--- src/rtl/alu_pkg.sv ---
// Shared ALU definitions: opcode encodings and the arbiter FSM state type.
package alu_pkg;

    // Opcodes at or above this value are illegal.
    localparam int unsigned ALU_NUM_OPS = 5;

    localparam int unsigned ALU_ADD = 0;
    localparam int unsigned ALU_SUB = 1;
    localparam int unsigned ALU_AND = 2;
    localparam int unsigned ALU_OR  = 3;
    localparam int unsigned ALU_XOR = 4;

    typedef enum logic [1:0] {
        IDLE = 2'd0,
        EXEC = 2'd1,
        RESP = 2'd2
    } arb_state_t;

endpackage

--- src/rtl/alu.sv ---
// Combinational ALU: add/sub/and/or/xor with signed-overflow, sign and zero flags.
module alu
    import alu_pkg::*;
#(
    parameter int word_len = 32,
    parameter int op_len   = 8
) (
    input  logic [op_len-1:0]   op,
    input  logic [word_len-1:0] x,
    input  logic [word_len-1:0] y,
    output logic [word_len-1:0] ans,
    output logic                did_overflow,
    output logic                is_negative,
    output logic                is_zero
);

    // Result and signed overflow; illegal opcodes yield zero with no overflow.
    always_comb begin
        ans          = '0;
        did_overflow = 1'b0;
        case (op)
            op_len'(ALU_ADD): begin
                ans          = x + y;
                did_overflow = (x[word_len-1] == y[word_len-1]) &&
                               (ans[word_len-1] != x[word_len-1]);
            end
            op_len'(ALU_SUB): begin
                ans          = x - y;
                did_overflow = (x[word_len-1] != y[word_len-1]) &&
                               (ans[word_len-1] != x[word_len-1]);
            end
            op_len'(ALU_AND): ans = x & y;
            op_len'(ALU_OR):  ans = x | y;
            op_len'(ALU_XOR): ans = x ^ y;
            default:          ans = '0;
        endcase
    end

    assign is_negative = ans[word_len-1];
    assign is_zero     = (ans == '0);

endmodule

--- src/rtl/rr_arbiter.sv ---
// Combinational round-robin pick: first set request bit at or above ptr, with wrap.
module rr_arbiter #(
    parameter int  NUM_REQ = 4,
    localparam int ID_W    = $clog2(NUM_REQ)
) (
    input  logic [NUM_REQ-1:0] req,
    input  logic [ID_W-1:0]    ptr,
    output logic [NUM_REQ-1:0] grant_onehot,
    output logic [ID_W-1:0]    grant_idx
);

    // Scan NUM_REQ positions starting at ptr; the first hit wins.
    always_comb begin
        logic [ID_W-1:0] idx;
        logic            found;
        grant_onehot = '0;
        grant_idx    = '0;
        found        = 1'b0;
        idx          = '0;
        for (int k = 0; k < NUM_REQ; k++) begin
            idx = ID_W'((int'(ptr) + k) % NUM_REQ);
            if (!found && req[idx]) begin
                found             = 1'b1;
                grant_onehot[idx] = 1'b1;
                grant_idx         = idx;
            end
        end
    end

endmodule

--- src/rtl/alu_arbiter.sv ---
// Shares one ALU between NUM_REQ requesters: round-robin accept, registered
// operands, one execute cycle, and a response held until the consumer takes it.
//
// Handshakes: a request transfers on a clock edge where req_valid[i] and
// req_ready[i] are both high; the response transfers on an edge where
// resp_valid and resp_ready are both high. A requester holds valid and its
// payload stable until ready; resp_* stay stable while resp_valid is waiting.
module alu_arbiter
    import alu_pkg::*;
#(
    parameter int  word_len = 32,
    parameter int  op_len   = 8,
    parameter int  NUM_REQ  = 4,
    localparam int ID_W     = $clog2(NUM_REQ)
) (
    input  logic                         clk,
    input  logic                         rst_n,
    input  logic [NUM_REQ-1:0]           req_valid,
    output logic [NUM_REQ-1:0]           req_ready,
    input  logic [NUM_REQ*op_len-1:0]    req_op,
    input  logic [NUM_REQ*word_len-1:0]  req_x,
    input  logic [NUM_REQ*word_len-1:0]  req_y,
    output logic                         resp_valid,
    input  logic                         resp_ready,
    output logic [ID_W-1:0]              resp_id,
    output logic [word_len-1:0]          resp_ans,
    output logic                         resp_ovf,
    output logic                         resp_neg,
    output logic                         resp_zer,
    output logic                         resp_err,
    output logic [1:0]                   dbg_state
);

    arb_state_t          state;
    logic [ID_W-1:0]     rr_ptr;
    logic [ID_W-1:0]     grant_idx;
    logic [NUM_REQ-1:0]  grant_onehot;
    logic [ID_W-1:0]     id_q;
    logic [op_len-1:0]   op_q;
    logic [word_len-1:0] x_q;
    logic [word_len-1:0] y_q;
    logic [word_len-1:0] alu_ans;
    logic                alu_ovf;
    logic                alu_neg;
    logic                alu_zer;
    logic                op_bad;

    rr_arbiter #(.NUM_REQ(NUM_REQ)) u_rr_arbiter (
        .req          (req_valid),
        .ptr          (rr_ptr),
        .grant_onehot (grant_onehot),
        .grant_idx    (grant_idx)
    );

    // The ALU only ever sees the latched operands, never the live request bus.
    alu #(.word_len(word_len), .op_len(op_len)) u_alu (
        .op           (op_q),
        .x            (x_q),
        .y            (y_q),
        .ans          (alu_ans),
        .did_overflow (alu_ovf),
        .is_negative  (alu_neg),
        .is_zero      (alu_zer)
    );

    // Accept strobe exists only in IDLE and is held off while reset is asserted.
    assign req_ready = (rst_n && state == IDLE) ? grant_onehot : '0;
    assign op_bad    = (op_q >= op_len'(ALU_NUM_OPS));
    assign dbg_state = state;

    // FSM, round-robin pointer and operand latch.
    always_ff @(posedge clk or negedge rst_n) begin
        if (!rst_n) begin
            state  <= IDLE;
            rr_ptr <= '0;
            id_q   <= '0;
            op_q   <= '0;
            x_q    <= '0;
            y_q    <= '0;
        end else begin
            case (state)
                IDLE: begin
                    if (|grant_onehot) begin
                        id_q   <= grant_idx;
                        op_q   <= req_op[int'(grant_idx)*op_len +: op_len];
                        x_q    <= req_x[int'(grant_idx)*word_len +: word_len];
                        y_q    <= req_y[int'(grant_idx)*word_len +: word_len];
                        rr_ptr <= (grant_idx == ID_W'(NUM_REQ-1)) ? '0
                                                                  : grant_idx + ID_W'(1);
                        state  <= EXEC;
                    end
                end
                EXEC:    state <= RESP;
                RESP:    if (resp_ready) state <= IDLE;
                default: state <= IDLE;
            endcase
        end
    end

    // Response registers: captured at the end of EXEC, held until accepted.
    always_ff @(posedge clk or negedge rst_n) begin
        if (!rst_n) begin
            resp_valid <= 1'b0;
            resp_id    <= '0;
            resp_ans   <= '0;
            resp_ovf   <= 1'b0;
            resp_neg   <= 1'b0;
            resp_zer   <= 1'b0;
            resp_err   <= 1'b0;
        end else if (state == EXEC) begin
            resp_valid <= 1'b1;
            resp_id    <= id_q;
            resp_ans   <= op_bad ? '0 : alu_ans;
            resp_ovf   <= op_bad ? 1'b0 : alu_ovf;
            resp_neg   <= op_bad ? 1'b0 : alu_neg;
            resp_zer   <= op_bad ? 1'b0 : alu_zer;
            resp_err   <= op_bad;
        end else if (state == RESP && resp_ready) begin
            resp_valid <= 1'b0;
        end
    end

endmodule

--- config.mk ---
export PLATFORM = asap7
export DESIGN_NAME = alu_arbiter
export DESIGN_NICKNAME = d
export VERILOG_FILES = /design/src/rtl/alu_pkg.sv /design/src/rtl/alu.sv /design/src/rtl/rr_arbiter.sv /design/src/rtl/alu_arbiter.sv
export SDC_FILE = /design/constraint.sdc
export NUM_CORES = 1
export LEC_CHECK = 0
export ABC_AREA = 1
export BUFFER_PORTS_ARGS = -buffer_cell BUFx2_ASAP7_75t_R
export CAP_MARGIN = 10
export CORE_UTILIZATION = 54
export CORNER = BC
export CTS_CLUSTER_DIAMETER = 15
export DETAILED_ROUTE_END_ITERATION = 8
export GPL_TIMING_DRIVEN = 0
export MAX_ROUTING_LAYER = M5
export PLACE_DENSITY_LB_ADDON = 0.2
export RECOVER_POWER = 50
export SLEW_MARGIN = 20
export SYNTH_ARGS = -nofsm -noshare
export SYNTH_HDL_FRONTEND = slang
export SYNTH_SLANG_ARGS = --single-unit
--- constraint.sdc ---
# times in ps, capacitances in fF
create_clock -name clk -period 570 [get_ports clk]
set_input_delay 28.5 -clock clk [delete_from_list [all_inputs] [get_ports clk]]
set_output_delay 28.5 -clock clk [all_outputs]
set_load 1 [all_outputs]
==> results of run 1 <==
==> logic make-up (layout without fill, tap and decap cells) <==
| logic type | count (synthesis) | after routing | share of synthesized area |
|---|---|---|---|
| compound gates | 699 | 699 | 0.3805 |
| xor+xnor | 44 | 44 | 0.03456 |
| fa+ha+maj | 6 | 6 | 0.004561 |
| buf+inv | 337 | 995 | 0.09143 |
| flops | 116 | 116 | 0.2149 |
| other cells | 1 | 116 | 0.0002138 |
| simple gates | 619 | 619 | 0.2738 |
==> worst reg2reg max path, stage by stage (launching register included) <==
cell	delay, ps
DFFASRHQNx1	50
INVx1	24
NOR2x1	11
AO21x1	21
NOR2x1	11
AO21x1	21
NOR2x1	18
OR3x1	30
NAND2x2	21
INVx3	19
NOR2x2	15
BUFx3	23
BUFx2	39
AOI22x1	16
BUFx2	16
AO21x1	14
BUFx2	15
OAI21x1	6
BUFx2	17
==> cell type report <==
class                   count  area, um^2
plain buffers             113       8.865
clock buffers              21       4.243
clock inverters            11       1.268
fillers                  1969       106.7
inverters                 224       9.842
multi-input cells        1368       141.9
flip-flops and latches    116       43.97
well taps                 142       4.141
tie cells                 116       5.074
repair buffers            626       45.64
==> registers in the layout, indices dropped and copies added, names as in the netlist <==
| signal | count |
|---|---|
| rr_ptr | 2 |
| resp_valid | 1 |
| y_q | 32 |
| resp_id | 2 |
| id_q | 2 |
| resp_ans | 32 |
| op_q | 8 |
| x_q | 32 |
| resp_err | 1 |
| resp_zer | 1 |
| dbg_state | 2 |
| resp_ovf | 1 |
==> layer usage <==
metal / part of all wire / up-vias
M1: - / 7475
M2: 0.32 / 10369
M3: 0.49 / 1747
M4: 0.15 / 241
M5: 0.039 / 0
M6: 0 / 0
M7: 0 / -
==> per-stage QoR <==
step                      utilization  hold WS [ps]
final                          0.7129         3.131
after global routing           0.7129        0.7065
after CTS                      0.7142        0.2213
after detailed placement       0.6435         36.43
after global placement         0.6417         38.20
after floorplan                     -         11.60
==> how the worst max path moves through the flow <==
| stage | startpoint | slack (ps) | depth (start not counted) | endpoint |
|---|---|---|---|---|
| floorplan | rr_ptr[0] | 258 | 15 | x_q[1] |
| global placement | rr_ptr[0] | 219 | 14 | req_ready[2] |
| detailed placement | rr_ptr[0] | 220 | 15 | x_q[28] |
| CTS | rr_ptr[0] | 150 | 14 | req_ready[2] |
| global route | rr_ptr[0] | 135 | 14 | req_ready[2] |
| finish | rr_ptr[0] | 146 | 14 | req_ready[2] |
==> synthesized netlist by cell type <==
| master | number |
|---|---|
| NOR3x1 | 9 |
| NAND2x1 | 195 |
| XNOR2x1 | 1 |
| AOI21x1 | 179 |
| AO32x1 | 12 |
| OAI22x1 | 1 |
| OAI21x1 | 207 |
| FAx1 | 2 |
| DFFASRHQNx1 | 116 |
| XNOR2x2 | 22 |
| INVx3 | 1 |
| NAND2x2 | 1 |
| AO21x1 | 196 |
| AOI22x1 | 61 |
| AO221x1 | 3 |
| AO21x2 | 1 |
| NOR2x1 | 205 |
| BUFx6f | 5 |
| AND2x2 | 87 |
| OR2x2 | 13 |
| BUFx2 | 92 |
| AO22x1 | 13 |
| INVx2 | 1 |
| XOR2x2 | 21 |
| INVx1 | 222 |
| AND3x1 | 89 |
| OA21x2 | 16 |
| NOR2x2 | 2 |
| TIEHIx1 | 1 |
| OR3x1 | 3 |
| MAJx2 | 4 |
| BUFx4f | 1 |
| AND4x1 | 1 |
| OA211x2 | 7 |
| BUFx3 | 15 |
| AOI221x1 | 2 |
| OA22x2 | 1 |
| NAND3x1 | 14 |
==> timing repair <==
| item | CTS | global route |
|---|---|---|
| endpoints found under the setup margin | 0 | 0 |
| hold endpoints to repair | 92 | 0 |
| hold buffers | 285 | 0 |
==> impl_metrics.csv, run 1 <==
group,metric,value,unit
clock_network,tritoncts.num_buffers,17,
clock_network,cts_resized,0,
timing,fmax,2358,MHz
logic_synthesis,syn_area_per_cell,0.1123,um^2
cells_and_area,drive_above_1_share,0.3653,
critical_path,cp_data_arrival_time,396,ps
floorplanning,num_rows,71,
critical_path,crit_fanout,10,
timing,fin_skew,4.090,ps
worst_hold_path,holdPathStages,5,
critical_path,worst_setup_path_start_kind,"register",
clock_network,clk_path_buf_depth,2,
timing,finalCritPeriodShare,0.7439,
critical_path,rrSetupSlack,168,ps
worst_hold_path,hold_class,"input pin to register",
global_route,grt_use_total,0.2171,
critical_path,crit_type,"register to output pin",
floorplanning,core,371.6,um^2
placement,port_buffers,339,
floorplanning,num_io_pins,340,
clock_network,tritoncts,"done",
global_route,grt.m3_usage,0.3477,
global_route,overflow,0,
clock_network,h-tree-depth,4,
critical_path,required,542,ps
logic_synthesis,ys_ff_latch,116,
critical_path,cp_top_family,"simple AND/OR/NAND/NOR gates",
routing,wl_m3,3108,um
placement,place_area,239.1,um^2
timing,final-hold-violation-count,0,
clock_network,postCtsSetupBuffers,0,
timing,setup_slack,146.0,ps
placement,pre_cts_slack,220.2,ps
floorplanning,chipHeight,21.47,um
global_route,use_m4,0.05484,
routing,drt-initial-drc-count,369,
floorplanning,fp.dieW,21.47,um
run_status,run_status,"finished, final reports clean",
worst_hold_path,min_to,"x_q[5]",
routing,drt_first_pass_iters,6,
routing,wl_m2,2025,um
cells_and_area,fin_nets,2879,
cells_and_area,final_cell_mix,"BUFx2 (718), INVx1 (222), OAI21x1 (207)",
placement,place_hpwl,5126,um
timing,tns,0,ps
critical_path,crit_path_top_delay_cell,"DFFASRHQNx1",
placement,place_inst,2420,
logic_synthesis,seq_area_frac_synth,0.2149,
critical_path,end_kind,"output pin",
cells_and_area,antenna_cells,0,
logic_synthesis,synth_top_cell_by_area,"DFFASRHQNx1",
global_route,grt_max_degree,51,
clock_network,path_clk_slew,12,ps
critical_path,critPathBufInv,4,
global_route,grt_pass1_wl,9629,um
global_route,grt_pass1_vias,18608,
floorplanning,start_util,0.5506,
clock_network,clock_sinks,116,
routing,viasPerCell,7.246,
clock_network,clk_latency,64,ps
logic_synthesis,ys_top_cells_by_area,"DFFASRHQNx1 (21%), OAI21x1 (12%), AOI21x1 (10%)",
cells_and_area,design_area,264.9,um^2
timing,fin_crit,424.0,ps
routing,routedWlPerCell,2.313,um
timing,drv_slew,0,
timing,worstMarginPinSlew,186.8,ps
logic_synthesis,yosysTopAreaCellShare,0.2149,
clock_network,cts-root-buf,"BUFx4",
cells_and_area,final_common_cell,"BUFx2",
logic_synthesis,ys_types,38,
logic_synthesis,synth-warning-count,1,
logic_synthesis,netlist_area,204.6,um^2
critical_path,r2r_end,"x_q[28]",
cells_and_area,syn_to_final_growth,29.48,%
floorplanning,die_area,460.7,um^2
critical_path,r2r_start,"rr_ptr[0]",
cells_and_area,fin_cells,2737,
critical_path,crit_chain,"BUFx4f -> AO21x1 -> AND2x2 -> AO21x2 -> NAND2x1 -> NOR2x1 -> NAND2x1 -> OAI21x1 -> OAI21x1 -> AND2x2 -> BUFx2 -> BUFx3 -> AND3x1 -> BUFx2",
routing,vias,19832,
placement,place_congestion,0.7343,
global_route,use_m2,0.3649,
critical_path,rr_worst_depth,18,
routing,ant_nets,0,
global_route,grt-busiest-layer,"M2",
timing,slew_headroom,0.4161,
logic_synthesis,syn_inst,1822,
job,drv_cap,0,
timing,setup_violations,0,
critical_path,critPathMaxStageDelay,50,ps
timing,rsz0062_at_grt,"no",
routing,dr_wl_m4,951,um
worst_hold_path,hold_start,"req_x[69]",
routing,drc,0,
routing,routed_wl,6332,um
Power of run 1 is not shown: default switching activity piles up to over one toggle a cycle in this logic, so the estimate is an artifact.
==> inputs of run 2 (changes only) <==
clock period = 405 ps   (was 570 ps; I/O delays follow)
==> impl_metrics.csv, run 2 (same netlist as run 1, synthesis figures left out) <==
group,metric,value,unit
run_status,run_status,"finished, final reports clean",
cells_and_area,antenna_cells,0,
routing,viasPerCell,7.300,
critical_path,crit_type,"register to register",
cells_and_area,syn_to_final_growth,32.23,%
critical_path,critPathMaxStageDelay,53,ps
clock_network,tritoncts.num_buffers,17,
timing,worstMarginPinSlew,174.4,ps
floorplanning,num_rows,71,
critical_path,cp_data_arrival_time,446,ps
clock_network,tritoncts,"done",
timing,fmax,2518,MHz
timing,slew_headroom,0.4549,
critical_path,crit_fanout,10,
placement,pre_cts_slack,55.23,ps
critical_path,crit_chain,"INVx2 -> NOR2x1 -> AO21x1 -> NOR2x1 -> AO21x1 -> NOR2x1 -> OR3x1 -> NAND2x2 -> INVx3 -> NOR2x2 -> BUFx3 -> BUFx2 -> AOI22x1 -> BUFx2 -> AO21x1 -> BUFx2 -> OAI21x1 -> BUFx2",
clock_network,cts-root-buf,"BUFx4",
routing,ant_nets,0,
timing,final-hold-violation-count,0,
clock_network,clk_latency,66,ps
cells_and_area,final_common_cell,"BUFx2",
floorplanning,num_io_pins,340,
clock_network,clock_sinks,116,
cells_and_area,drive_above_1_share,0.3826,
routing,drc,0,
placement,place_congestion,0.7343,
global_route,grt_pass1_wl,9900,um
floorplanning,chipHeight,21.47,um
cells_and_area,fin_nets,2950,
worst_hold_path,hold_class,"input pin to register",
timing,fin_crit,397.2,ps
floorplanning,start_util,0.5506,
timing,rsz0062_at_grt,"no",
routing,routedWlPerCell,2.319,um
clock_network,path_clk_slew,14,ps
routing,vias,20497,
floorplanning,die_area,460.7,um^2
critical_path,crit_path_top_delay_cell,"DFFASRHQNx1",
clock_network,h-tree-depth,4,
placement,port_buffers,339,
critical_path,end_kind,"register",
floorplanning,core,371.6,um^2
global_route,grt_pass1_vias,19229,
clock_network,clk_path_buf_depth,2,
critical_path,path_common_cell,"BUFx2",
global_route,grt_max_degree,51,
cells_and_area,fin_cells,2808,
cells_and_area,reg.largest.list,"resp_ans: 32 flops, x_q: 32 flops, y_q: 32 flops",
routing,drt_first_pass_iters,4,
timing,tns,0,ps
timing,finalCritPeriodShare,0.9808,
timing,fin_skew,4.338,ps
critical_path,worst_setup_path_start_kind,"register",
placement,place_inst,2420,
routing,routed_wl,6511,um
timing,setup_slack,7.796,ps
job,drv_cap,0,
routing,drt-initial-drc-count,389,
global_route,grt_use_total,0.2237,
timing,drv_slew,0,
critical_path,required,454,ps
global_route,overflow,0,
floorplanning,fp.dieW,21.47,um
cells_and_area,fillers,1870,
placement,place_hpwl,5126,um
timing,setup_violations,0,
cells_and_area,final_cell_mix,"BUFx2 (785), INVx1 (221), OAI21x1 (207)",
## run 2: timing repair
| action | 4_1_cts | 5_1_grt |
|---|---|---|
| hold endpoints to repair | 111 | 0 |
| hold buffers | 356 | 0 |
| pin swaps | 0 | 0 |
| gates cloned | 0 | 0 |
| resized for setup | 2 | 5 |
| endpoints found under the setup margin | 2 | 3 |
| setup buffers | 2 | 0 |
## run 2: area by class of cell
type,instances,area (um^2),area share
flip-flops and latches,116,43.97,0.1625
inverters,224,9.856,0.03643
plain buffers,111,8.879,0.03282
repair buffers,699,51.23,0.1894
well taps,142,4.141,0.01531
tie cells,116,5.074,0.01875
multi-input cells,1368,141.9,0.5244
clock inverters,11,1.268,0.004689
clock buffers,21,4.243,0.01568
## run 2: final timing paths
path,end,startpoint,cells after the start,slack [ps]
worst max register to register,x_q[28],rr_ptr[0],18,8
worst min register to register,resp_ans[1],resp_ans[1],1,39
max in group asynchronous,resp_ans[21],rst_n,5,323
worst max-delay path,x_q[28],rr_ptr[0],18,8
min in group asynchronous,rr_ptr[1],rst_n,5,9
worst min-delay path,x_q[25],req_x[89],6,2
## run 2: critical path, delay by kind of cell (launching register included)
| kind | cells | cell delay [ps] |
|---|---|---|
| buffers and inverters | 7 | 137 |
| AND/OR/NAND/NOR | 6 | 101 |
| AO/OA/AOI/OAI | 5 | 74 |
| flip-flops | 1 | 53 |
## run 2: metal layers
metal | part of all wire | routed length, um | track usage
M5 | 0.044 | 284 | 0.05135
M7 | 0 | 0 | -
M3 | 0.49 | 3205 | 0.3576
M6 | 0 | 0 | -
M2 | 0.31 | 2016 | 0.3701
M4 | 0.15 | 1004 | 0.05747
## run 2: per-stage QoR
| step | hold WS [ps] | utilization | instance area [um^2] |
|---|---|---|---|
| after floorplan | 3.347 | - | 209.6 |
| after global placement | 38.20 | 0.6417 | 238.5 |
| after detailed placement | 28.18 | 0.6435 | 239.1 |
| after CTS | 0.3274 | 0.7287 | 270.8 |
| after global routing | 0.2531 | 0.7280 | 270.5 |
| final | 1.543 | 0.7280 | 270.5 |
Power of run 2 is left out for the same reason.
==> inputs of run 3 (changes only) <==
CTS_BUF_LIST = BUFx8_ASAP7_75t_R   (was not set)
clock period = 380 ps   (was 405 ps; I/O delays follow)
==> impl_metrics.csv, run 3 (same netlist as run 1, synthesis figures left out) <==
group,metric,value,unit
floorplanning,chipHeight,21.47,um
routing,wl_m2,1979,um
critical_path,required,361,ps
routing,dr_wl_m4,942,um
critical_path,cp_data_arrival_time,356,ps
floorplanning,num_rows,71,
routing,routedWlPerCell,2.318,um
critical_path,rr_worst_depth,18,
clock_network,h-tree-depth,4,
timing,fin_skew,3.807,ps
critical_path,crit_fanout,10,
timing,drv_slew,0,
critical_path,critPathBufInv,5,
routing,drc,0,
routing,drt-initial-drc-count,366,
cells_and_area,fin_nets,2786,
timing,hold-worst-slack,2.517,ps
global_route,grt_max_degree,51,
timing,final-hold-violation-count,0,
placement,port_buffers,339,
clock_network,clock_sinks,116,
routing,drt_first_pass_iters,6,
global_route,overflow,0,
critical_path,worst_setup_path_start_kind,"register",
timing,rsz0062_at_grt,"yes",
global_route,grt_pass1_wl,9313,um
placement,place_area,239.1,um^2
clock_network,clk_path_buf_depth,2,
cells_and_area,drive_above_1_share,0.3421,
floorplanning,die_area,460.7,um^2
worst_hold_path,hold_start,"resp_ready",
clock_network,clk_latency,50,ps
cells_and_area,antenna_cells,0,
routing,ant_nets,0,
cells_and_area,reg.largest.list,"resp_ans: 32 flops, x_q: 32 flops, y_q: 32 flops",
critical_path,crit_chain,"BUFx6f -> AO21x1 -> AND2x2 -> AO21x2 -> NAND2x1 -> NOR2x1 -> NAND2x1 -> OAI21x1 -> OAI21x1 -> BUFx3 -> BUFx3 -> BUFx4f -> AND4x1 -> BUFx2",
placement,place_congestion,0.7343,
timing,fmax,2667,MHz
timing,setup_violations,0,
placement,place_hpwl,5126,um
routing,wl_m3,2975,um
floorplanning,num_io_pins,340,
floorplanning,start_util,0.5506,
timing,slew_headroom,0.7265,
floorplanning,core,371.6,um^2
global_route,grt_pass1_vias,17960,
critical_path,crit_type,"register to output pin",
cells_and_area,design_area,258.1,um^2
worst_hold_path,hold_class,"input pin to register",
critical_path,crit_path_top_delay_cell,"DFFASRHQNx1",
critical_path,rrSetupSlack,8,ps
timing,finalCritPeriodShare,0.9866,
cells_and_area,syn_to_final_growth,26.13,%
clock_network,path_clk_slew,14,ps
critical_path,end_kind,"output pin",
cells_and_area,fillers,2070,
floorplanning,fp.dieW,21.47,um
critical_path,r2r_end,"y_q[1]",
critical_path,crit_end,"req_ready[3]",
clock_network,cts-root-buf,"BUFx8",
critical_path,r2r_start,"rr_ptr[0]",
global_route,grt_use_total,0.2098,
timing,fin_crit,374.9,ps
cells_and_area,finish.utilization,0.6944,
clock_network,tritoncts.num_buffers,17,
routing,vias,19305,
critical_path,cp_top_family,"buffers and inverters",
job,drv_cap,0,
clock_network,tritoncts,"done",
critical_path,critPathMaxStageDelay,52,ps
cells_and_area,final_common_cell,"BUFx2",
critical_path,path_depth,14,
run_status,run_status,"finished, final reports clean",
routing,viasPerCell,7.301,
cells_and_area,final_cell_mix,"BUFx2 (614), INVx1 (221), OAI21x1 (207)",
routing,routed_wl,6129,um
critical_path,crit_start,"rr_ptr[0]",
timing,worstMarginPinSlew,87.52,ps
-- run 3: cell types whose count changed in the layout (fill, tap and decap cells not counted), sizes merged --
cell and change:
BUF -167, INV +3
-- run 3: how the worst min path moves through the flow --
stage                        end  depth (start not counted)
floorplan           dbg_state[0]                          0
global placement         op_q[6]                          1
detailed placement       op_q[6]                          1
CTS                      y_q[29]                          4
global route             y_q[29]                          4
finish                resp_valid                          4
-- run 3: metrics by stage --
step	setup WS (ps)	setup TNS [ps]	instances
4_1_cts	2.423	0	2646
2_1_floorplan	68.04	0	1937
3_5_place_dp	30.23	0	2420
6_report	5.100	0	2644
3_3_place_gp	32.01	0	2418
5_1_grt	-2.161	-2.725	2644
-- run 3: worst min-delay path: stages --
cell	delay [ps]
BUFx2	10
BUFx2	13
AND3x1	18
AOI21x1	6
-- run 3: area by class of cell --
| class | count | area [um^2] | share of cell area |
|---|---|---|---|
| Multi-Input combinational cell | 1368 | 141.9 | 0.5498 |
| Tie cell | 116 | 5.074 | 0.01966 |
| Sequential cell | 116 | 43.97 | 0.1704 |
| Clock buffer | 18 | 3.149 | 0.01220 |
| Buffer | 110 | 8.923 | 0.03458 |
| Tap cell | 142 | 4.141 | 0.01605 |
| Inverter | 224 | 9.856 | 0.03819 |
| Timing Repair Buffer | 536 | 39.63 | 0.1536 |
| Clock inverter | 14 | 1.443 | 0.005593 |
-- run 3: routing by layer --
| metal | vias up | GRT usage | share of wire |
|---|---|---|---|
| M7 | - | - | 0 |
| M6 | 0 | - | 0 |
| M5 | 0 | 0.03988 | 0.038 |
| M4 | 231 | 0.05416 | 0.15 |
| M3 | 1684 | 0.3321 | 0.49 |
| M2 | 10101 | 0.3582 | 0.32 |
| M1 | 7289 | - | - |
-- run 3: timing repair --
action / CTS / global route
hold buffers: 192 / 0
endpoints found under the setup margin: 3 / 37
resized for setup: 4 / 9
setup buffers: 3 / 0
endpoints found under the hold margin: 90 / 0
Power of run 3 is left out for the same reason.
